The PDK used here is ASAP7 with modified .lib files: the timing, capacitance and power values were changed, while the .lef, .gds and wire RC files are unchanged. All results below are for the modified .lib, and differ from what the original PDK gives.

### src/rtl/mem_bus_arbiter.sv
// Round-robin arbiter sharing one line-refill memory port between the ICache
// (line fills) and the DCache (line reads / write-backs).
module mem_bus_arbiter #(
  parameter int ADDR_W = 32,
  parameter int LINE_W = 128
) (
  input  logic              clk,
  input  logic              rst_n,
  input  logic              ic_req_i,
  input  logic [ADDR_W-1:0] ic_addr_i,
  output logic              ic_ready_o,
  output logic [LINE_W-1:0] ic_data_o,
  input  logic              dc_req_i,
  input  logic              dc_we_i,
  input  logic [ADDR_W-1:0] dc_addr_i,
  input  logic [LINE_W-1:0] dc_wdata_i,
  output logic              dc_ready_o,
  output logic [LINE_W-1:0] dc_rdata_o,
  output logic              mem_req_o,
  output logic              mem_we_o,
  output logic [ADDR_W-1:0] mem_addr_o,
  output logic [LINE_W-1:0] mem_wdata_o,
  input  logic              mem_ready_i,
  input  logic [LINE_W-1:0] mem_rdata_i
);

  localparam logic [1:0] IDLE    = 2'd0;
  localparam logic [1:0] BUSY_IC = 2'd1;
  localparam logic [1:0] BUSY_DC = 2'd2;

  localparam logic [ADDR_W-1:0] LINE_MASK = {{(ADDR_W-4){1'b1}}, 4'b0000};

  function automatic logic [ADDR_W-1:0] line_addr(input logic [ADDR_W-1:0] a);
    return a & LINE_MASK;
  endfunction

  logic [1:0]        state_r;
  logic              pend_ic_r;
  logic              pend_dc_r;
  logic              ic_stale_r;
  logic              last_dc_r;
  logic [ADDR_W-1:0] ic_addr_r;
  logic              dc_we_r;
  logic [ADDR_W-1:0] dc_addr_r;
  logic [LINE_W-1:0] dc_wdata_r;

  logic              cand_ic_s;
  logic              cand_dc_s;
  logic              grant_ic_s;
  logic              grant_dc_s;
  logic              done_s;
  logic [ADDR_W-1:0] ic_addr_s;
  logic              dc_we_s;
  logic [ADDR_W-1:0] dc_addr_s;
  logic [LINE_W-1:0] dc_wdata_s;

  // Arbitration: same-cycle pulses count as candidates and override latched fields.
  always_comb begin
    cand_ic_s  = pend_ic_r | ic_req_i;
    cand_dc_s  = pend_dc_r | dc_req_i;
    ic_addr_s  = ic_req_i ? ic_addr_i : ic_addr_r;
    dc_we_s    = dc_req_i ? dc_we_i : dc_we_r;
    dc_addr_s  = dc_req_i ? dc_addr_i : dc_addr_r;
    dc_wdata_s = dc_req_i ? dc_wdata_i : dc_wdata_r;
    done_s     = mem_req_o & mem_ready_i;
    grant_ic_s = 1'b0;
    grant_dc_s = 1'b0;
    if (state_r == IDLE) begin
      if (cand_ic_s && cand_dc_s) begin
        grant_ic_s = last_dc_r;
        grant_dc_s = ~last_dc_r;
      end else begin
        grant_ic_s = cand_ic_s;
        grant_dc_s = cand_dc_s;
      end
    end else begin
      grant_ic_s = 1'b0;
      grant_dc_s = 1'b0;
    end
  end

  // Request capture; a grant in the same cycle consumes the pending request.
  always_ff @(posedge clk or negedge rst_n) begin
    if (!rst_n) begin
      pend_ic_r  <= 1'b0;
      pend_dc_r  <= 1'b0;
      ic_addr_r  <= '0;
      dc_we_r    <= 1'b0;
      dc_addr_r  <= '0;
      dc_wdata_r <= '0;
    end else begin
      if (ic_req_i) begin
        ic_addr_r <= ic_addr_i;
      end
      if (dc_req_i) begin
        dc_we_r    <= dc_we_i;
        dc_addr_r  <= dc_addr_i;
        dc_wdata_r <= dc_wdata_i;
      end
      if (grant_ic_s) begin
        pend_ic_r <= 1'b0;
      end else if (ic_req_i) begin
        pend_ic_r <= 1'b1;
      end
      if (grant_dc_s) begin
        pend_dc_r <= 1'b0;
      end else if (dc_req_i) begin
        pend_dc_r <= 1'b1;
      end
    end
  end

  // Transaction FSM and registered response outputs.
  always_ff @(posedge clk or negedge rst_n) begin
    if (!rst_n) begin
      state_r     <= IDLE;
      last_dc_r   <= 1'b1;
      ic_stale_r  <= 1'b0;
      mem_req_o   <= 1'b0;
      mem_we_o    <= 1'b0;
      mem_addr_o  <= '0;
      mem_wdata_o <= '0;
      ic_ready_o  <= 1'b0;
      ic_data_o   <= '0;
      dc_ready_o  <= 1'b0;
      dc_rdata_o  <= '0;
    end else begin
      ic_ready_o <= 1'b0;
      dc_ready_o <= 1'b0;
      case (state_r)
        IDLE: begin
          if (grant_ic_s) begin
            state_r     <= BUSY_IC;
            last_dc_r   <= 1'b0;
            mem_req_o   <= 1'b1;
            mem_we_o    <= 1'b0;
            mem_addr_o  <= line_addr(ic_addr_s);
            mem_wdata_o <= '0;
          end else if (grant_dc_s) begin
            state_r     <= BUSY_DC;
            last_dc_r   <= 1'b1;
            mem_req_o   <= 1'b1;
            mem_we_o    <= dc_we_s;
            mem_addr_o  <= line_addr(dc_addr_s);
            mem_wdata_o <= dc_wdata_s;
          end
        end
        BUSY_IC: begin
          // A re-pulse on the completion edge also supersedes the returning line.
          if (done_s) begin
            state_r    <= IDLE;
            mem_req_o  <= 1'b0;
            ic_stale_r <= 1'b0;
            if (!ic_stale_r && !ic_req_i) begin
              ic_ready_o <= 1'b1;
              ic_data_o  <= mem_rdata_i;
            end
          end else if (ic_req_i) begin
            ic_stale_r <= 1'b1;
          end
        end
        BUSY_DC: begin
          if (done_s) begin
            state_r    <= IDLE;
            mem_req_o  <= 1'b0;
            dc_ready_o <= 1'b1;
            if (!mem_we_o) begin
              dc_rdata_o <= mem_rdata_i;
            end
          end
        end
        default: begin
          state_r   <= IDLE;
          mem_req_o <= 1'b0;
        end
      endcase
    end
  end

endmodule

### config.mk
export PLATFORM = asap7
export DESIGN_NAME = mem_bus_arbiter
export DESIGN_NICKNAME = d
export VERILOG_FILES = /design/src/rtl/mem_bus_arbiter.sv
export SDC_FILE = /design/constraint.sdc
export NUM_CORES = 1
export LEC_CHECK = 0
export ABC_AREA = 1
export BC_NLDM_LIB_FILES = /design/modified/asap7sc7p5t_AO_RVT_FF_nldm_211120.lib /design/modified/asap7sc7p5t_INVBUF_RVT_FF_nldm_220122.lib /design/modified/asap7sc7p5t_OA_RVT_FF_nldm_211120.lib /design/modified/asap7sc7p5t_SIMPLE_RVT_FF_nldm_211120.lib /design/modified/asap7sc7p5t_SEQ_RVT_FF_nldm_220123.lib
export BUFFER_PORTS_ARGS = -buffer_cell BUFx2_ASAP7_75t_R
export CELL_PAD_IN_SITES_DETAIL_PLACEMENT = 0
export CELL_PAD_IN_SITES_GLOBAL_PLACEMENT = 1
export CORE_UTILIZATION = 25
export CORNER = BC
export CTS_CLUSTER_DIAMETER = 25
export DETAILED_ROUTE_END_ITERATION = 8
export PLACE_DENSITY = 0.63
export RECOVER_POWER = 25
export SETUP_SLACK_MARGIN = 15.0
export SLEW_MARGIN = 15
export SYNTH_ARGS = -nofsm -noshare
export SYNTH_HDL_FRONTEND = slang
export SYNTH_SLANG_ARGS = --single-unit
### constraint.sdc
# times in ps, capacitances in fF
create_clock -name clk -period 190 [get_ports clk]
set_input_delay 19 -clock clk [delete_from_list [all_inputs] [get_ports clk]]
set_output_delay 19 -clock clk [all_outputs]
set_load 0.5 [all_outputs]
### asap7_excerpts/config.mk
# Some lines of asap7/config.mk
# The design's config.mk overrides what is set with ?=.
export DONT_USE_CELLS          = *x1p*_ASAP7* *xp*_ASAP7*
export DONT_USE_CELLS          += SDF* ICG*
export IO_PLACER_H             ?= M4
export IO_PLACER_V             ?= M5
export MIN_ROUTING_LAYER       ?= M2
export MIN_CLK_ROUTING_LAYER   ?= M4
export MAX_ROUTING_LAYER       ?= M7
### asap7_excerpts/tech.lef
# Some lines of asap7/lef/asap7_tech_1x_201209.lef
LAYER M2
  TYPE ROUTING ;
  DIRECTION HORIZONTAL ;
  WIDTH 0.018 ;
  PITCH 0.045 0.036 ;
END M2
LAYER M3
  TYPE ROUTING ;
  DIRECTION VERTICAL ;
  PITCH 0.036 ;
  WIDTH 0.018 ;
END M3
LAYER M4
  TYPE ROUTING ;
  DIRECTION HORIZONTAL ;
  PITCH 0.048 ;
  WIDTH 0.024 ;
END M4
LAYER M5
  TYPE ROUTING ;
  DIRECTION VERTICAL ;
  PITCH 0.048 ;
  WIDTH 0.024 ;
END M5
LAYER M6
  TYPE ROUTING ;
  DIRECTION HORIZONTAL ;
  PITCH 0.064 ;
  WIDTH 0.032 ;
END M6
LAYER M7
  TYPE ROUTING ;
  DIRECTION VERTICAL ;
  PITCH 0.064 ;
  WIDTH 0.032 ;
  TYPE ROUTING ;
  DIRECTION VERTICAL ;
END M7
# Some lines of asap7/lef/asap7sc7p5t_28_R_1x_220121a.lef
SITE asap7sc7p5t
  CLASS CORE ;
  SIZE 0.054 BY 0.270 ;
END asap7sc7p5t
### asap7_excerpts/setRC.tcl
# Some lines of asap7/setRC.tcl
# kohm/um and fF/um, for estimates until the routed wires are extracted.
set_layer_rc -layer M2 -resistance 4.62311E-02 -capacitance 1.84542E-01
set_layer_rc -layer M3 -resistance 3.63251E-02 -capacitance 1.53955E-01
set_layer_rc -layer M4 -resistance 2.03083E-02 -capacitance 1.89434E-01
set_layer_rc -layer M5 -resistance 1.93005E-02 -capacitance 1.71593E-01
set_layer_rc -layer M6 -resistance 1.18619E-02 -capacitance 1.76146E-01
set_layer_rc -layer M7 -resistance 1.25311E-02 -capacitance 1.47030E-01
set_wire_rc -signal -resistance 3.23151E-02 -capacitance 1.73323E-01
set_wire_rc -clock -resistance 5.13971E-02 -capacitance 1.44549E-01
### asap7_excerpts/modified/cells.lib
/* Modified .lib (not the original ASAP7 values) */
/* Excerpt of the modified library that the flow read. Cells: for some kinds of gate, the type with
   the most total area after synthesis of run 1. Some cells of the worst setup path after synthesis
   of run 1 are included. Delay tables are given for some arcs of that path, cut to the rows and
   columns near its slews and loads. Of an arc's conditions, only those that set its delay on the
   path are kept. The other tables are samples, cut to their first index points. Units and nominal
   conditions, the same in each file, are given once. Everything else is left out. */
/* /design/modified/asap7sc7p5t_INVBUF_RVT_FF_nldm_220122.lib (modified) */
library (asap7sc7p5t_INVBUF_RVT_FF_nldm_211120) {
  delay_model : table_lookup;
  capacitive_load_unit (1,ff);
  leakage_power_unit : "1pW";
  time_unit : "1ps";
  voltage_unit : "1V";
  input_threshold_pct_fall : 50;
  input_threshold_pct_rise : 50;
  nom_voltage : 0.77;
  output_threshold_pct_fall : 50;
  output_threshold_pct_rise : 50;
  slew_lower_threshold_pct_fall : 10;
  slew_lower_threshold_pct_rise : 10;
  slew_upper_threshold_pct_fall : 90;
  slew_upper_threshold_pct_rise : 90;
  lu_table_template (delay_template_7x7_x1) {
    variable_1 : input_net_transition;
    variable_2 : total_output_net_capacitance;
  }
  cell (BUFx2_ASAP7_75t_R) {
    area : 0.0729;
    leakage_power () {
      value : 159.171;
    }
    pin (Y) {
      direction : output;
      function : "A";
    }
    pin (A) {
      direction : input;
      capacitance : 0.69245;
      rise_capacitance : 0.69245;
      fall_capacitance : 0.692047;
    }
  }
  cell (BUFx3_ASAP7_75t_R) {
    area : 0.08748;
    pin (Y) {
      direction : output;
      function : "A";
      timing () {
        related_pin : "A";
        timing_sense : positive_unate;
        timing_type : combinational;
        cell_fall (delay_template_7x7_x1) {
          index_1 ("10, 20, 40");
          index_2 ("2.88, 5.76, 11.52, 23.04");
          values ( \
            "19.097, 22.4569, 28.4084, 39.6799", \
            "22.9168, 26.283, 32.2504, 43.5128", \
            "28.7599, 32.2755, 38.3603, 49.6761" \
          );
        }
      }
    }
    pin (A) {
      direction : input;
      capacitance : 0.832216;
      rise_capacitance : 0.832039;
      fall_capacitance : 0.832216;
    }
  }
  cell (INVx1_ASAP7_75t_R) {
    area : 0.04374;
    leakage_power () {
      value : 36.204;
    }
    pin (Y) {
      direction : output;
      function : "!A";
      timing () {
        related_pin : "A";
        timing_sense : negative_unate;
        timing_type : combinational;
        cell_rise (delay_template_7x7_x1) {
          index_1 ("20, 40, 80");
          index_2 ("1.44, 2.88, 5.76");
          values ( \
            "11.6701, 16.235, 23.9147", \
            "15.5401, 21.6551, 30.9147", \
            "20.9981, 29.1496, 41.6153" \
          );
        }
      }
    }
    pin (A) {
      direction : input;
      capacitance : 0.909342;
      rise_capacitance : 0.909292;
      fall_capacitance : 0.909342;
    }
  }
}
/* /design/modified/asap7sc7p5t_OA_RVT_FF_nldm_211120.lib (modified) */
library (asap7sc7p5t_OA_RVT_FF_nldm_211120) {
  lu_table_template (delay_template_7x7_x1) {
    variable_1 : input_net_transition;
    variable_2 : total_output_net_capacitance;
  }
  power_lut_template (power_template_7x7_x1) {
    variable_1 : input_transition_time;
    variable_2 : total_output_net_capacitance;
  }
  cell (OA21x2_ASAP7_75t_R) {
    area : 0.10206;
    pin (Y) {
      direction : output;
      function : "(A1 * B) + (A2 * B)";
      timing () {
        related_pin : "B";
        timing_sense : positive_unate;
        timing_type : combinational;
        when : "(A1 * !A2)";
        cell_rise (delay_template_7x7_x1) {
          index_1 ("10, 20");
          index_2 ("1.44, 2.88");
          values ( \
            "13.0254, 14.9629", \
            "14.388, 16.3227" \
          );
        }
      }
    }
    pin (A1) {
      direction : input;
      capacitance : 0.723478;
      rise_capacitance : 0.71384;
      fall_capacitance : 0.723478;
    }
    pin (A2) {
      direction : input;
      capacitance : 0.758733;
      rise_capacitance : 0.758733;
      fall_capacitance : 0.758653;
    }
    pin (B) {
      direction : input;
      capacitance : 0.744496;
      rise_capacitance : 0.744496;
      fall_capacitance : 0.736225;
    }
  }
  cell (OAI21x1_ASAP7_75t_R) {
    area : 0.11664;
    leakage_power () {
      value : 80.5856;
    }
    pin (Y) {
      direction : output;
      function : "(!A1 * !A2) + (!B)";
      internal_power () {
        related_pin : "B";
        when : "(!A1 * A2)";
        rise_power (power_template_7x7_x1) {
          index_1 ("5, 10");
          index_2 ("0.72, 1.44, 2.88");
          values ( \
            "0.367631, 0.37474, 0.384627", \
            "0.359115, 0.363404, 0.372468" \
          );
        }
      }
    }
    pin (A1) {
      direction : input;
      capacitance : 1.44988;
      rise_capacitance : 1.44988;
      fall_capacitance : 1.43316;
    }
    pin (A2) {
      direction : input;
      capacitance : 1.26234;
      rise_capacitance : 1.2608;
      fall_capacitance : 1.26234;
    }
    pin (B) {
      direction : input;
      capacitance : 1.6133;
      rise_capacitance : 1.61258;
      fall_capacitance : 1.6133;
    }
  }
}
/* /design/modified/asap7sc7p5t_SIMPLE_RVT_FF_nldm_211120.lib (modified) */
library (asap7sc7p5t_SIMPLE_RVT_FF_nldm_250407) {
  lu_table_template (delay_template_7x7) {
    variable_1 : input_net_transition;
    variable_2 : total_output_net_capacitance;
  }
  power_lut_template (power_template_7x7) {
    variable_1 : input_transition_time;
    variable_2 : total_output_net_capacitance;
  }
  cell (AND2x2_ASAP7_75t_R) {
    area : 0.08748;
    cell_leakage_power : 169.071;
    leakage_power () {
      value : 169.071;
    }
    pin (Y) {
      direction : output;
      function : "(A * B)";
      timing () {
        related_pin : "A";
        timing_sense : positive_unate;
        timing_type : combinational;
        cell_rise (delay_template_7x7) {
          index_1 ("5, 10");
          index_2 ("1.44, 2.88, 5.76");
          values ( \
            "12.4608, 14.5945, 18.2751", \
            "13.2926, 15.4242, 19.0999" \
          );
        }
      }
    }
    pin (A) {
      direction : input;
      capacitance : 0.627735;
      rise_capacitance : 0.627735;
      fall_capacitance : 0.615202;
    }
    pin (B) {
      direction : input;
      capacitance : 0.640482;
      rise_capacitance : 0.639514;
      fall_capacitance : 0.640482;
    }
  }
  cell (NAND2x1_ASAP7_75t_R) {
    area : 0.08748;
    cell_leakage_power : 81.0553;
    leakage_power () {
      value : 81.0553;
    }
    pin (Y) {
      direction : output;
      function : "(!A) + (!B)";
      timing () {
        related_pin : "B";
        timing_sense : negative_unate;
        timing_type : combinational;
        cell_rise (delay_template_7x7) {
          index_1 ("10, 20, 40");
          index_2 ("0.72, 1.44");
          values ( \
            "5.93094, 7.53646", \
            "7.63511, 9.7584", \
            "10.1306, 12.9124" \
          );
        }
        cell_fall (delay_template_7x7) {
          index_1 ("5, 10, 20, 40");
          index_2 ("2.88, 5.76, 11.52");
          values ( \
            "7.27076, 11.7048, 20.5154", \
            "8.41046, 12.8553, 21.6938", \
            "10.5061, 15.1812, 24.0237", \
            "13.2168, 19.2801, 28.7251" \
          );
        }
      }
      internal_power () {
        related_pin : "B";
        rise_power (power_template_7x7) {
          index_1 ("5, 10, 20");
          index_2 ("0.72, 1.44, 2.88");
          values ( \
            "0.196834, 0.215203, 0.232011", \
            "0.179524, 0.195461, 0.213999", \
            "0.173405, 0.182939, 0.19573" \
          );
        }
      }
    }
    pin (A) {
      direction : input;
      capacitance : 1.17609;
      rise_capacitance : 1.17609;
      fall_capacitance : 1.13939;
    }
    pin (B) {
      direction : input;
      capacitance : 1.1778;
      rise_capacitance : 1.17604;
      fall_capacitance : 1.1778;
    }
  }
  cell (NOR2x1_ASAP7_75t_R) {
    area : 0.08748;
    cell_leakage_power : 61.011;
    leakage_power () {
      value : 61.011;
    }
    pin (Y) {
      direction : output;
      function : "(!A * !B)";
      timing () {
        related_pin : "A";
        timing_sense : negative_unate;
        timing_type : combinational;
        cell_rise (delay_template_7x7) {
          index_1 ("5, 10, 20");
          index_2 ("1.44, 2.88, 5.76");
          values ( \
            "9.38989, 13.3896, 21.2962", \
            "10.7745, 14.7941, 22.7262", \
            "12.8799, 17.3464, 25.3526" \
          );
        }
      }
    }
    pin (A) {
      direction : input;
      capacitance : 1.1657;
      rise_capacitance : 1.12644;
      fall_capacitance : 1.1657;
    }
    pin (B) {
      direction : input;
      capacitance : 1.18148;
      rise_capacitance : 1.18148;
      fall_capacitance : 1.17939;
    }
  }
  cell (TIEHIx1_ASAP7_75t_R) {
    area : 0.04374;
    cell_leakage_power : 1.28862;
    leakage_power () {
      value : 1.28862;
    }
    pin (H) {
      direction : output;
      function : "1";
    }
  }
}
/* /design/modified/asap7sc7p5t_SEQ_RVT_FF_nldm_220123.lib (modified) */
library (asap7sc7p5t_SEQ_RVT_FF_nldm_220123) {
  lu_table_template (delay_template_7x7) {
    variable_1 : input_net_transition;
    variable_2 : total_output_net_capacitance;
  }
  power_lut_template (passive_power_template_7x1) {
    variable_1 : input_transition_time;
  }
  cell (DFFASRHQNx1_ASAP7_75t_R) {
    area : 0.37908;
    leakage_power () {
      value : 251.686;
    }
    pin (QN) {
      direction : output;
      function : "IQN";
      timing () {
        related_pin : "CLK";
        timing_sense : non_unate;
        timing_type : rising_edge;
        cell_fall (delay_template_7x7) {
          index_1 ("5, 10, 20");
          index_2 ("0.72, 1.44, 2.88");
          values ( \
            "43.4617, 48.1244, 55.6404", \
            "45.285, 49.9537, 57.4705", \
            "48.6196, 53.2809, 60.8079" \
          );
        }
      }
    }
    pin (CLK) {
      direction : input;
      capacitance : 0.734602;
      rise_capacitance : 0.734602;
      fall_capacitance : 0.734319;
      internal_power () {
        when : "(!D * !RESETN * !SETN * !QN)";
        rise_power (passive_power_template_7x1) {
          index_1 ("5, 10, 20");
          values ( \
            "0.23415, 0.230762, 0.22748" \
          );
        }
      }
    }
    pin (D) {
      direction : input;
      capacitance : 0.910206;
      rise_capacitance : 0.910206;
      fall_capacitance : 0.905946;
    }
    pin (RESETN) {
      direction : input;
      capacitance : 1.17225;
      rise_capacitance : 1.17225;
      fall_capacitance : 1.16844;
    }
    pin (SETN) {
      direction : input;
      capacitance : 1.70011;
      rise_capacitance : 1.69668;
      fall_capacitance : 1.70011;
    }
    ff (IQN,IQNN) {
      clear : "!SETN";
      clocked_on : "CLK";
      next_state : "!D";
      preset : "!RESETN";
    }
  }
}
The following results are with the modified .lib, not the original.
After elaboration in Yosys (flattened, before gate mapping)
Index checks and enable logic that the tools add are counted.

word-level totals
  flip-flop bits (word level) = 619
  input port bits = 326
  output and inout port bits = 420
  logic and storage cells = 76

cells by class
  eq/ne operators = 4
  multiplexer cells = 33
  bitwise gates (word level) = 5
  reduce and logical (&&, ||, !) cells = 15

operators by type and width
  kind                count
  $mux 128            3
  $mux 32             4
  $mux 1              21
  $reduce_bool 2->1   4
  $mux 2              3
  $reduce_and 2->1    3
  $reduce_and 3->1    2
  $pmux 2 s2          1
  $ne 3x3->1 const B  1
  $eq 2x1->1 const B  1
  $eq 2x2->1 const B  1
  $logic_and 1x1->1   2
  $logic_not 1->1     2
  $logic_not 2->1     1
  $ne 2x1->1 const B  1
  $not 1->1           2
  $or 1x1->1          2
  $pmux 1 s2          1
  $reduce_or 2->1     1
  $and 1x1->1         1

Depth between registers and ports, before layout
Gate-level depths: netlist of run 1.

  depth after elaboration = 7
  depth in mapped cells = 9

Least setup slack after synthesis of run 1
No wires, ideal clock.

  path type = flip-flop to flip-flop
  start point = register state_r[0]
  end point = register ic_data_o[16]
  setup time = 17.4 ps
  arrival time = 187.0 ps
  data required time = 172.6 ps
  setup slack = -14.4 ps
  stages on the path, launching flop included = 9
  buffers on the path = 2
  clock period less this slack = 204.4 ps
  cells stage by stage = DFFASRHQNx1 > INVx1 > NAND2x1 > NOR2x1 > NAND2x1 > BUFx3 > BUFx3 > NAND2x1 > OA21x2

on the way
  longest elaborated chain between the ends = 2

ends and longest elaborated chain
  item                               line  RTL
  start: declaration                 37    logic [1:0] state_r;
  start signal: assignment           116   state_r <= IDLE;
  start signal: assignment           133   state_r <= BUSY_IC;
  start signal: assignment           140   state_r <= BUSY_DC;
  $eq 2x1->1                         130   case (state_r)
  $reduce_and 3->1 (no source line)  n/a
  end signal: assignment             156   ic_data_o <= mem_rdata_i;
  end: declaration                   12    output logic [LINE_W-1:0] ic_data_o,

Every way passes these cells.
A chain may end at the register's enable or synchronous reset.

Worst setup path in the final report of run 1
  start point = register state_r[0]
  end point = register mem_wdata_o[55]

on the way
  longest elaborated chain between the ends = 4

ends and longest elaborated chain
  item                                line     RTL
  $logic_not 2->1 *                   68, 130
  $mux 1                              68       if (state_r == IDLE) begin
  $reduce_bool 2->1 (no source line)  n/a
  $reduce_and 2->1 (no source line)   n/a
  end signal: assignment              145      mem_wdata_o <= dc_wdata_s;
  end: declaration                    22       output logic [LINE_W-1:0] mem_wdata_o,

Every way passes the cells marked *; elsewhere a longest branch is shown, timed or not.

Use of the excerpt's cells after synthesis of run 1
cells by type
  cell type                     count  area (um2)
  DFFASRHQNx1                   607    230.102
  NAND2x1                       605    52.925
  OAI21x1                       317    36.975
  OA21x2                        345    35.211
  INVx1                         579    25.325
  BUFx2                         69     5.030
  BUFx3                         31     2.712
  AND2x2                        4      0.350
  NOR2x1                        3      0.262
  TIEHIx1                       1      0.044
  types not in the excerpt (9)  52     6.751
  total                         2613   395.687

Cell delays on the worst setup path before layout of run 1
No wires, ideal clock.

launch
  path type = flip-flop to flip-flop
  clock arrival at the launching flip-flop = 0.0 ps

arc by arc
  cell type    timing arc  transitions  input slew (ps)  load capacitance (fF)  cell delay (ps)  arrival at the output (ps)
  DFFASRHQNx1  CLK->QN     rise->fall   0.0              2.31                   50.8             50.8
  INVx1        A->Y        fall->rise   28.3             2.36                   16.6             67.4
  NAND2x1      B->Y        rise->fall   20.9             3.32                   11.4             78.8
  NOR2x1       A->Y        fall->rise   16.3             2.30                   14.7             93.5
  NAND2x1      B->Y        rise->fall   18.9             3.88                   11.9             105.4
  BUFx3        A->Y        fall->fall   16.8             8.32                   27.7             133.1
  BUFx3        A->Y        fall->fall   21.1             11.78                  32.8             165.9
  NAND2x1      B->Y        fall->rise   28.0             0.74                   8.7              174.6
  OA21x2       B->Y        rise->rise   10.9             0.91                   12.4             187.0

at the end point
  arrival time = 187.0 ps
  data required time = 172.6 ps
  setup slack = -14.4 ps

The following results are with the modified .lib, not the original.
==> metrics, run 1 <==
status complete, but fails checks; failing checks setup timing; synth warn 1; Die Ht 41.8 microns; Root Driver BUFx8; Top Ports 746; final worst slack -46.2 ps; Mean Syn Cell Area 0.151 sq um; cell taking the most area after synthesis DFFASRHQNx1; Syn Std Cell Area 396 sq um; Max Clk Rate 4230 MHz; main flop type after synthesis DFFASRHQNx1; Tightest Pin Transition 247 ps; drt wl/cell 2.10 microns; GR Overflow Total 0; Vias 38200; Die ar. 0.00175 sq mm; CTS buffer count 35; Core ar. 0.00158 sq mm; drt pass-1 iters 4; IO Port Bufs 733; die extent in x 41.8 microns; post-synth top area share 58.2%; Hold WS 4.44 ps; top cells by area, synth DFFASRHQNx1 (58%), NAND2x1 (13%), OAI21x1 (9.3%); Max Clock Skew 11.1 ps; clk slew on worst S/H paths 22 ps; placed cell areas 495 sq um; Post-synth top cells DFFASRHQNx1 (607), NAND2x1 (605), INVx1 (579); CTS tree done; Seq cells post-synth 607; type of the worst setup path reg -> reg; gpl congestion 0.578; # rows 147; Antenna Nets Post-Route 0; WL M3 6470 microns; clock sink count 607; Cell Pwr Density 29000 mW/mm^2; period utilization 124%; Crit path arrival time 314 ps; WL M2 5100 microns; Global Route Usage Sum 8.65%; initial drt markers 557; Worst Hold Launch dc_wdata_i[15]; share of cells above drive strength 1 59.4%; # setup viols final 835; fin area 698 sq um; largest net degree at the start of global routing 45; Hold Vio Cnt, Final 0; global-route wire length before repair 19000 microns; Initial Utilization 25.1%; fin nets 6422; fin. max-slew vios 0; VDD IR max 8.92 mV; crit-path max FO 8; WL M4 1670 microns; Seq/Total Area, Yosys 58.2%; Worst setup SP type flop; Worst R2R Start state_r[0]$_DFFE_PN0P_; vias in the first global route 32000; Netlist cell types 19; Critical Path RT 268 ps; MaxCap Viol Count 0; Area growth syn-to-layout 76.4%; leakage power 612 nW; async set-reset flop share out of synthesis 100%; relative slew slack 22.9%; count leader, synth DFFASRHQNx1; drt drc 0; post-DR vias/cell 5.88; Routed WL 13600 microns; Post-Synthesis Cells 2613; H-tree depth 2; CP startpoint state_r[0]$_DFFE_PN0P_; Ant. Diodes 0; RSZ-0062 raised after global routing true; Worst Hold Class in -> reg; Setup crit end kind flop; clk buf depth 3; minimum clock period 236 ps; clock latency on the worst-skew pair 100 ps; DP Wirelength 8960 microns
flip-flops by register name, summed over array words and instances (netlist names):
name / cells
ic_data_o: 128
mem_wdata_o: 128
dc_we_r: 1
dc_addr_r: 28
mem_addr_o: 28
ic_addr_r: 28
pend_dc_r: 1
dc_wdata_r: 128
state_r: 2
dc_rdata_o: 128
pend_ic_r: 1
dc_ready_o: 1
ic_stale_r: 1
last_dc_r: 1
ic_ready_o: 1
mem_we_o: 1
mem_req_o: 1
worst max-delay path, stage by stage, from the launching register on:
cell and delay (ps):
DFFASRHQNx1 63, AND2x2 22, OA21x2 16, BUFx6f 22, INVx8 10, BUFx12f 27
BUFx12f 23, NAND2x2 6, OAI21x1 5
routing by layer:
layer / track usage, % / up-vias / share of wire (%)
M3: 16.6 / 2460 / 47
M4: 3.48 / 391 / 12
M5: 1.50 / 0 / 2.8
M7: 0 / - / 0
M1: - / 14200 / -
M2: 20.9 / 21200 / 37
M6: 0 / 0 / 0
kinds of logic (layout without fill, tap and decap cells):
group | count (synthesis) | in the layout | synth area share (%)
buffers and inverters | 726 | 3621 | 9.92
AND/OR/NAND/NOR | 615 | 618 | 13.6
AO/OA/AOI/OAI | 663 | 663 | 18.3
flip-flops | 607 | 607 | 58.2
other | 2 | 611 | 0.0221
cells in the final DEF (no fill, tap or decap), types with 3 or more instances in the layout:
cell and n:
TIELOx1 4, BUFx3 679, BUFx2 2122, BUFx8 6, TIEHIx1 607, INVx1 575, BUFx6f 85, OA21x2 345
NAND2x2 235, AND2x2 3, DFFASRHQNx1 607, INVx3 8, BUFx4 6, INVx2 6, OAI21x1 317, NAND2x1 374
BUFx16f 34, BUFx12f 84, BUFx4f 9
area by class of cell:
cell class,instances,area (sq um)
sequential,607,230
fill,7430,880
tap,368,10.7
inverter,582,25.6
tie,611,26.7
timing repair buffer,2978,250
clock buffer,48,12.6
clock inverter,13,1.55
multi-input combinational,1281,140
stage by stage:
stage          instances  worst slack [ps]  power [mW]  util [%]  setup TNS (ps)
2_1_floorplan       3222             -11.7        11.1         -           -3995
3_3_place_gp        4350             -28.5        13.6      31.4           -6844
3_5_place_dp        4350             -28.5        13.6      31.4           -7075
4_1_cts             5677             -44.6        19.1      39.5          -23686
5_1_grt             6488             -54.2        21.1      44.2          -30278
6_report            6488             -46.2        20.3      44.2          -21764
timing repair:
| action | CTS | global route |
|---|---|---|
| setup buffers | 286 | 23 |
| endpoints found under the hold margin | 1090 | 359 |
| resized for setup | 535 | 264 |
| pin swaps | 15 | 93 |
| cloned | 32 | 27 |
| setup endpoints to repair | 833 | 836 |
| hold buffers | 948 | 761 |
power by group:
group | total [mW] | switching, mW | internal (mW)
clock network | 3.40 | 2.35 | 1.04
logic | 11.3 | 6.85 | 4.40
registers | 5.61 | 0.961 | 4.65
worst paths after layout:
| path | slack, ps | end | depth (start not counted) |
|---|---|---|---|
| setup / recovery | -46 | mem_wdata_o[55]$_DFFE_PN0P_ | 8 |
| hold / removal | 4 | mem_wdata_o[15]$_DFFE_PN0P_ | 8 |
| setup reg to reg | -46 | mem_wdata_o[55]$_DFFE_PN0P_ | 8 |
| hold reg to reg | 45 | dc_rdata_o[6]$_DFFE_PN0P_ | 1 |
| max in group asynchronous | 0.3 | dc_rdata_o[22]$_DFFE_PN0P_ | 7 |
| min in group asynchronous | 20 | dc_rdata_o[59]$_DFFE_PN0P_ | 5 |
Power figures use the tool's default switching activity.
==> inputs of run 2 (changes only) <==
--- a/config.mk
+++ b/config.mk
@@ -10,12 +10,13 @@
 export BUFFER_PORTS_ARGS = -buffer_cell BUFx2_ASAP7_75t_R
 export CELL_PAD_IN_SITES_DETAIL_PLACEMENT = 0
 export CELL_PAD_IN_SITES_GLOBAL_PLACEMENT = 1
-export CORE_UTILIZATION = 25
+export CORE_UTILIZATION = 39
 export CORNER = BC
 export CTS_CLUSTER_DIAMETER = 25
 export DETAILED_ROUTE_END_ITERATION = 8
-export PLACE_DENSITY = 0.63
+export PLACE_DENSITY = 0.86
 export RECOVER_POWER = 25
+export REMOVE_ABC_BUFFERS = 1
 export SETUP_SLACK_MARGIN = 15.0
 export SLEW_MARGIN = 15
 export SYNTH_ARGS = -nofsm -noshare
The following results are with the modified .lib, not the original.
==> run 2 against run 1 <==
The flow finishes with violations (hold timing, setup timing). Core utilization up 24 points. Critical path type is now reg -> out. Cell count up 1.6%. Largest power group unchanged. Power down 2.5%. Maximum frequency up 0.45%. Sequential power up 3%.
==> metrics, run 2 (synthesized netlist as in run 1, its figures left out) <==
Die ar. 0.00115 sq mm (was 0.00175 sq mm); type of the worst setup path reg -> out (was reg -> reg); Vias 42900 (was 38200); Core ar. 0.00100 sq mm (was 0.00158 sq mm); IO Port Bufs 733 (unchanged); Worst R2R Start state_r[1]$_DFFE_PN0P_ (was state_r[0]$_DFFE_PN0P_); initial drt markers 972 (was 557); WL M4 2870 microns (was 1670 microns); Initial Utilization 39.4% (was 25.1%); crit-path max FO 2 (was 8); vias in the first global route 32500 (was 32000); Tightest Pin Transition 218 ps (was 247 ps); crit-path cells INVx1 -> BUFx3 (was AND2x2 -> OA21x2 -> BUFx6f -> INVx8 -> BUFx12f -> BUFx12f -> NAND2x2 -> OAI21x1); global-route wire length before repair 18800 microns (was 19000 microns); drt pass-1 iters 4 (unchanged); fin. max-slew vios 0 (unchanged); Worst Hold Class in -> async (was in -> reg); Top Ports 746 (unchanged); fin area 687 sq um (was 698 sq um); most frequent cells in the layout BUFx2 (2219), BUFx3 (831), DFFASRHQNx1 (607), TIEHIx1 (607), NAND2x1 (592) (was BUFx2 (2122), BUFx3 (679), DFFASRHQNx1 (607), TIEHIx1 (607), INVx1 (575)); r2r setup slk -45 ps (was -46 ps); Die Ht 33.9 microns (was 41.8 microns); Ant. Diodes 0 (unchanged); Cell Pwr Density 28700 mW/mm^2 (was 29000 mW/mm^2); # setup viols final 869 (was 835); MaxCap Viol Count 0 (unchanged); share of cells above drive strength 1 57.0% (was 59.4%); CTS buffer count 31 (was 35); clock latency on the worst-skew pair 115 ps (was 100 ps); WL M3 8090 microns (was 6470 microns); gpl congestion 0.617 (was 0.578); clock sink count 607 (unchanged); period utilization 124% (about the same); Crit path arrival time 216 ps (was 314 ps); final worst slack -45.2 ps (was -46.2 ps); minimum clock period 235 ps (was 236 ps); relative slew slack 32.0% (was 22.9%); fin nets 6601 (was 6422); Worst R2R End ic_data_o[14]$_DFFE_PN0P_ (was mem_wdata_o[55]$_DFFE_PN0P_); Hold Vio Cnt, Final 1 (was 0); WL M2 4400 microns (was 5100 microns); Routed WL 16100 microns (was 13600 microns); top cell family by delay on the critical path flip-flops (was buffers and inverters); GR Overflow Total 0 (unchanged); Global Route Usage Sum 12.9% (was 8.65%); DP Wirelength 7780 microns (was 8960 microns); CTS tree done (unchanged); # rows 117 (was 147); failing checks hold timing, setup timing (was setup timing); VDD IR max 14.5 mV (was 8.92 mV); H-tree depth 1 (was 2); worst r2r path cells 7 (was 8); Slowest-stage cell, CP DFFASRHQNx1 (unchanged); Max Clock Skew 17.5 ps (was 11.1 ps); Area growth syn-to-layout 73.7% (was 76.4%); most common cell after layout, fill and taps aside BUFx2 (unchanged); clk slew on worst S/H paths 28 ps (was 22 ps); Worst path max stage delay 64 ps (was 63 ps); placed cell areas 488 sq um (was 495 sq um); Setup crit end kind output port (was flop); RSZ-0062 raised after global routing true (unchanged); Antenna Nets Post-Route 0 (unchanged); leakage power 585 nW (was 612 nW); Critical Path RT 171 ps (was 268 ps); status complete, but fails checks (unchanged); CP Buf/Inv Count 2 (was 4); drt wl/cell 2.44 microns (was 2.10 microns); die extent in x 33.9 microns (was 41.8 microns); post-DR vias/cell 6.51 (was 5.88); clk buf depth 3 (unchanged); Setup TNS Final -23175 ps (was -21764 ps); largest net degree at the start of global routing 71 (was 45); drt drc 0 (unchanged); Worst setup SP type flop (unchanged); Root Driver BUFx8 (unchanged); Hold WS -1.14 ps (was 4.44 ps); Max Clk Rate 4250 MHz (was 4230 MHz)
==> run 2: changes by cell type in the layout (fill, tap and decap cells not counted), moves of 4 or more <==
| cell | before | now |
|---|---|---|
| BUFx12f | 84 | 39 |
| NAND2x2 | 235 | 15 |
| NAND2x1 | 374 | 592 |
| BUFx2 | 2122 | 2219 |
| BUFx3 | 679 | 831 |
| INVx1 | 575 | 579 |
| BUFx16f | 34 | 29 |
| BUFx4f | 9 | 1 |
| BUFx6f | 85 | 68 |
| INVx2 | 6 | 2 |
==> run 2: cell type report <==
class                   instances  area (sq um)
repair buffers               3163           257
tie cells                     611          26.7
fillers                      3321           317
well taps                     293          8.54
multi-input cells            1279           127
inverters                     582          25.6
clock inverters                17          1.68
clock buffers                  40          10.7
flip-flops and latches        607           230
==> run 2: metal layers <==
layer,share of wire [%],GRT usage (%),vias to the layer above
M7,0,0,-
M6,0.037,0,0
M5,4.7,3.11,15
M4,18,6.48,684
M3,50,25.7,5157
M2,27,28.2,22500
M1,-,-,14500
==> run 2: worst reg2reg max path, delay by kind of cell, from the launching register on <==
kind / cells / stage delay, ps
flip-flops: 1 / 69
buffers and inverters: 3 / 78
AND/OR/NAND/NOR: 3 / 55
AO/OA/AOI/OAI: 1 / 15
==> run 2: repair_timing <==
action,CTS,global route
pin swaps,2,0
endpoints found under the setup margin,833,913
hold buffers,926,940
cloned,17,17
endpoints found under the hold margin,1213,360
resized for setup,430,88
setup buffers,317,84
==> run 2: report_power, final <==
part,leakage (nW),switching [mW],total (mW),internal [mW]
clock,20.7,2.35,3.28,0.927
sequential,94.2,1.12,5.77,4.65
combinational,470,6.59,10.7,4.12
==> run 2: worst max path at each step <==
stage                             endpoint                         from  slack [ps]  cells after the start
2_1_floorplan    dc_rdata_o[0]$_DFFE_PN0P_       state_r[0]$_DFFE_PN0P_        -662                      5
3_3_place_gp   mem_wdata_o[66]$_DFFE_PN0P_       state_r[0]$_DFFE_PN0P_         -29                      7
3_5_place_dp   mem_wdata_o[42]$_DFFE_PN0P_       state_r[0]$_DFFE_PN0P_         -27                      7
4_1_cts                    dc_rdata_o[103]  dc_rdata_o[103]$_DFFE_PN0P_         -52                      2
5_1_grt                    dc_rdata_o[115]  dc_rdata_o[115]$_DFFE_PN0P_         -52                      2
6_report                    dc_rdata_o[41]   dc_rdata_o[41]$_DFFE_PN0P_         -45                      2
==> run 2: metrics by stage <==
stage / utilization [%] / worst slack (ps) / std cells / power, mW / hold slack, ps
after global placement: 48.6 / -29.0 / 4234 / 13.2 / 28.1
after detailed placement: 48.6 / -27.3 / 4234 / 13.3 / 28.4
final: 68.4 / -45.2 / 6592 / 19.8 / -1.14
after global routing: 68.4 / -51.9 / 6592 / 20.2 / -1.70
after CTS: 60.3 / -51.7 / 5551 / 18.3 / -81.8
after floorplan: - / -662 / 3078 / 10.7 / -11.7
==> inputs of run 3 (changes only) <==
--- a/config.mk
+++ b/config.mk
@@ -5,7 +5,7 @@
 export SDC_FILE = /design/constraint.sdc
 export NUM_CORES = 1
 export LEC_CHECK = 0
-export ABC_AREA = 1
+export ABC_AREA = 0
 export BC_NLDM_LIB_FILES = /design/modified/asap7sc7p5t_AO_RVT_FF_nldm_211120.lib /design/modified/asap7sc7p5t_INVBUF_RVT_FF_nldm_220122.lib /design/modified/asap7sc7p5t_OA_RVT_FF_nldm_211120.lib /design/modified/asap7sc7p5t_SIMPLE_RVT_FF_nldm_211120.lib /design/modified/asap7sc7p5t_SEQ_RVT_FF_nldm_220123.lib
 export BUFFER_PORTS_ARGS = -buffer_cell BUFx2_ASAP7_75t_R
 export CELL_PAD_IN_SITES_DETAIL_PLACEMENT = 0
The following results are with the modified .lib, not the original.
==> run 3 against run 2 <==
The run ends with setup timing unresolved. Worst hold slack gained 4.4 ps. Combinational power shrank 13%. Area after synthesis shrank 3.6%. Sequential share of layout area grew 2.2 points. Power shrank 9.2%. Register-to-register slack lost 18 ps. Critical path depth grew 4. Cell count shrank 9.0%. First-iteration DRC count grew 22%. Core utilization shrank 1.8 points. Sequential cell count is the same.
==> metrics, run 3 <==
drt pass-1 iters 4 (unchanged); Seq/Total Area, Yosys 60.3% (was 58.2%); Syn Std Cell Area 381 sq um (was 396 sq um); clock latency on the worst-skew pair 115 ps (about the same); Post-Synthesis Cells 2417 (was 2613); Initial Utilization 39.4% (about the same); Cell Pwr Density 27800 mW/mm^2 (was 28700 mW/mm^2); Hold Vio Cnt, Final 0 (was 1); clock sink count 607 (unchanged); Switch Pwr 8.85 mW (was 10.1 mW); fin cells 6002 (was 6592); relative slew slack 25.1% (was 32.0%); largest net degree at the start of global routing 64 (was 71); fin. max-slew vios 0 (unchanged); drt drc 0 (unchanged); final worst slack -63.5 ps (was -45.2 ps); synth warn 1 (unchanged); Routed WL 16200 microns (was 16100 microns); Netlist cell types 37 (was 19); Top Ports 746 (unchanged); clk slew on worst S/H paths 22 ps (was 28 ps); Tightest Pin Transition 240 ps (was 218 ps); CP Buf/Inv Count 4 (was 2); Worst Hold Class in -> reg (was in -> async); DP Wirelength 8010 microns (was 7780 microns); fin nets 6016 (was 6601); Worst R2R End dc_rdata_o[59]$_DFFE_PN0P_ (was ic_data_o[14]$_DFFE_PN0P_); gpl congestion 0.587 (was 0.617); RSZ-0062 raised after global routing true (unchanged); Hold Crit Depth 7; GR Overflow Total 0 (unchanged); main flop type after synthesis DFFASRHQNx1 (unchanged); WL M4 2960 microns (was 2870 microns); WL M3 8160 microns (was 8090 microns); minimum clock period 253 ps (was 235 ps); cell taking the most area after synthesis DFFASRHQNx1 (unchanged); MaxCap Viol Count 0 (unchanged); combinational share of power 52.1% (was 54.2%); post-DR vias/cell 6.93 (was 6.51); global-route wire length before repair 18000 microns (was 18800 microns); Core ar. 969 sq um (was 0.00100 sq mm); die extent in x 33.3 microns (was 33.9 microns); Flop pwr share 29.5% (was 29.2%); IO Port Bufs 733 (unchanged); r2r setup slk -63 ps (was -45 ps); crit-path max FO 10 (was 2); Worst Hold Launch mem_rdata_i[62]; Root Driver BUFx8 (unchanged); Setup crit end kind flop (was output port); total power 17.9 mW (was 19.8 mW); Critical Path RT 292 ps (was 171 ps); type of the worst setup path reg -> reg (was reg -> out); Max Clk Rate 3940 MHz (was 4250 MHz); CTS tree done (unchanged); Global Route Usage Sum 12.9% (about the same); drt wl/cell 2.70 microns (was 2.44 microns); Worst R2R Start state_r[0]$_DFFE_PN0P_ (was state_r[1]$_DFFE_PN0P_); Seq cells post-synth 607 (unchanged); dpl ws -49.2 ps (was -27.3 ps); period utilization 133% (was 124%); Slowest-stage cell, CP OR5x2 (was DFFASRHQNx1); switching share of power 49.3% (was 50.9%); failing checks setup timing (was hold timing, setup timing); Max Clock Skew 17.4 ps (was 17.5 ps); Hold Path End ic_data_o[62]$_DFFE_PN0P_; share of cells above drive strength 1 58.1% (was 57.0%); initial drt markers 1181 (was 972); WL M2 4180 microns (was 4400 microns); # rows 115 (was 117); H-tree depth 1 (unchanged); Post-synth top cells DFFASRHQNx1 (607), INVx1 (421), AO21x1 (281) (was DFFASRHQNx1 (607), NAND2x1 (605), INVx1 (579)); status complete, but fails checks (unchanged); Int Power 9.09 mW (was 9.70 mW); Worst setup SP type flop (unchanged); # placed instances 4054 (was 4234); clk buf depth 3 (unchanged); # setup viols final 894 (was 869); fin util 66.6% (was 68.4%); post-synth top area share 60.3% (was 58.2%); count leader, synth DFFASRHQNx1 (unchanged); top cell family by delay on the critical path buffers and inverters (was flip-flops); clock power share 18.4% (was 16.6%); CTS buffer count 31 (unchanged); Crit path arrival time 355 ps (was 216 ps); vias in the first global route 30800 (was 32500); async set-reset flop share out of synthesis 100% (unchanged); Area growth syn-to-layout 69.3% (was 73.7%); Vias 41600 (was 42900); Fillers 3289 (was 3321); Die Ht 33.3 microns (was 33.9 microns); leakage power 544 nW (was 585 nW); worst r2r path cells 6 (was 7); Die ar. 0.00111 sq mm (was 0.00115 sq mm); Antenna Nets Post-Route 0 (unchanged); CP most frequent cell BUFx6f; most frequent cells in the layout BUFx2 (2485), DFFASRHQNx1 (607), TIEHIx1 (607), INVx1 (420), AO21x1 (280) (was BUFx2 (2219), BUFx3 (831), DFFASRHQNx1 (607), TIEHIx1 (607), NAND2x1 (592)); top cells by area, synth DFFASRHQNx1 (60%), AO21x1 (6.4%), INVx1 (4.8%) (was DFFASRHQNx1 (58%), NAND2x1 (13%), OAI21x1 (9.3%)); Worst path max stage delay 66 ps (was 64 ps); crit-path cells BUFx3 -> INVx3 -> OR5x2 -> BUFx6f -> BUFx6f -> AO21x1 (was INVx1 -> BUFx3); VDD IR max 12.6 mV (was 14.5 mV); Ant. Diodes 0 (unchanged); most common cell after layout, fill and taps aside BUFx2 (unchanged); Mean Syn Cell Area 0.158 sq um (was 0.151 sq um)
[run 3: cell count changes in the layout (fill, tap and decap cells not counted), sizes merged, moves of 167 or more]
cell | previous run | this run
AND2 | 4 | 186
AO21 | 0 | 290
BUF | 3203 | 2848
INV | 598 | 431
NAND2 | 607 | 186
OA21 | 345 | 134
OAI21 | 317 | 2
[run 3: kinds of logic after synthesis]
| group | after synthesis | synth area share [%] |
|---|---|---|
| AND/OR/NAND/NOR | 590 | 13.7 |
| adder cells (fa/ha/maj) | 1 | 0.0344 |
| AO/OA/AOI/OAI | 615 | 16.9 |
| buffers and inverters | 602 | 8.98 |
| flip-flops | 607 | 60.3 |
| other | 2 | 0.0229 |
[run 3: layout make-up]
type	instances	area [sq um]	area share [%]
clock buffer	49	11.8	1.83
clock inverter	8	1.20	0.185
inverter	425	18.7	2.90
multi-input combinational	1215	119	18.5
sequential	607	230	35.6
tap	288	8.40	1.30
tie	611	26.7	4.14
timing repair buffer	2799	229	35.5
[run 3: power groups by stage]
stage	clock network, mW	logic, mW	registers [mW]
floorplan	0	4.23	5.29
global placement	0	6.92	5.29
detailed placement	0	6.96	5.32
CTS	3.25	8.02	5.21
global route	3.39	9.59	5.35
finish	3.30	9.35	5.30
[run 3: per-layer routing]
metal	GRT usage (%)	share of wire [%]
M2	28.3	26
M3	26.5	50
M6	0	0.068
M5	3.14	5.4
M4	5.77	18
M7	0	0
[run 3: per-stage QoR]
| step | hold WS (ps) | TNS, ps | area, sq um |
|---|---|---|---|
| after floorplan | -11.7 | -190066 | 392 |
| after global placement | 32.4 | -12592 | 478 |
| after detailed placement | 33.5 | -12649 | 478 |
| after CTS | -77.4 | -37680 | 567 |
| after global routing | -0.971 | -37056 | 646 |
| final | 3.31 | -31852 | 646 |
[run 3: repair_timing]
item / in CTS / in global routing
setup buffers: 39 / 29
setup endpoints to repair: 836 / 838
pin swaps: 41 / 157
hold buffers: 840 / 907
gates cloned: 45 / 38
endpoints found under the hold margin: 1212 / 507
[run 3: how the worst max path moves through the flow]
stage	startpoint	cells past startpoint	to	slack (ps)
floorplan	dc_req_i	4	mem_addr_o[18]$_DFFE_PN0P_	-408
CTS	mem_we_o$_DFFE_PN0P_	3	mem_we_o	-72
finish	state_r[0]$_DFFE_PN0P_	6	dc_rdata_o[59]$_DFFE_PN0P_	-63
detailed placement	state_r[0]$_DFFE_PN0P_	6	mem_addr_o[18]$_DFFE_PN0P_	-49
global route	state_r[0]$_DFFE_PN0P_	6	dc_rdata_o[19]$_DFFE_PN0P_	-65
global placement	state_r[0]$_DFFE_PN0P_	6	mem_addr_o[18]$_DFFE_PN0P_	-51
[run 3: worst reg2reg max path: cells and delay by family (launching register included)]
family	cells	stage delay [ps]
buffers and inverters	4	95
flip-flops	1	55
AND/OR/NAND/NOR	1	66
AO/OA/AOI/OAI	1	24
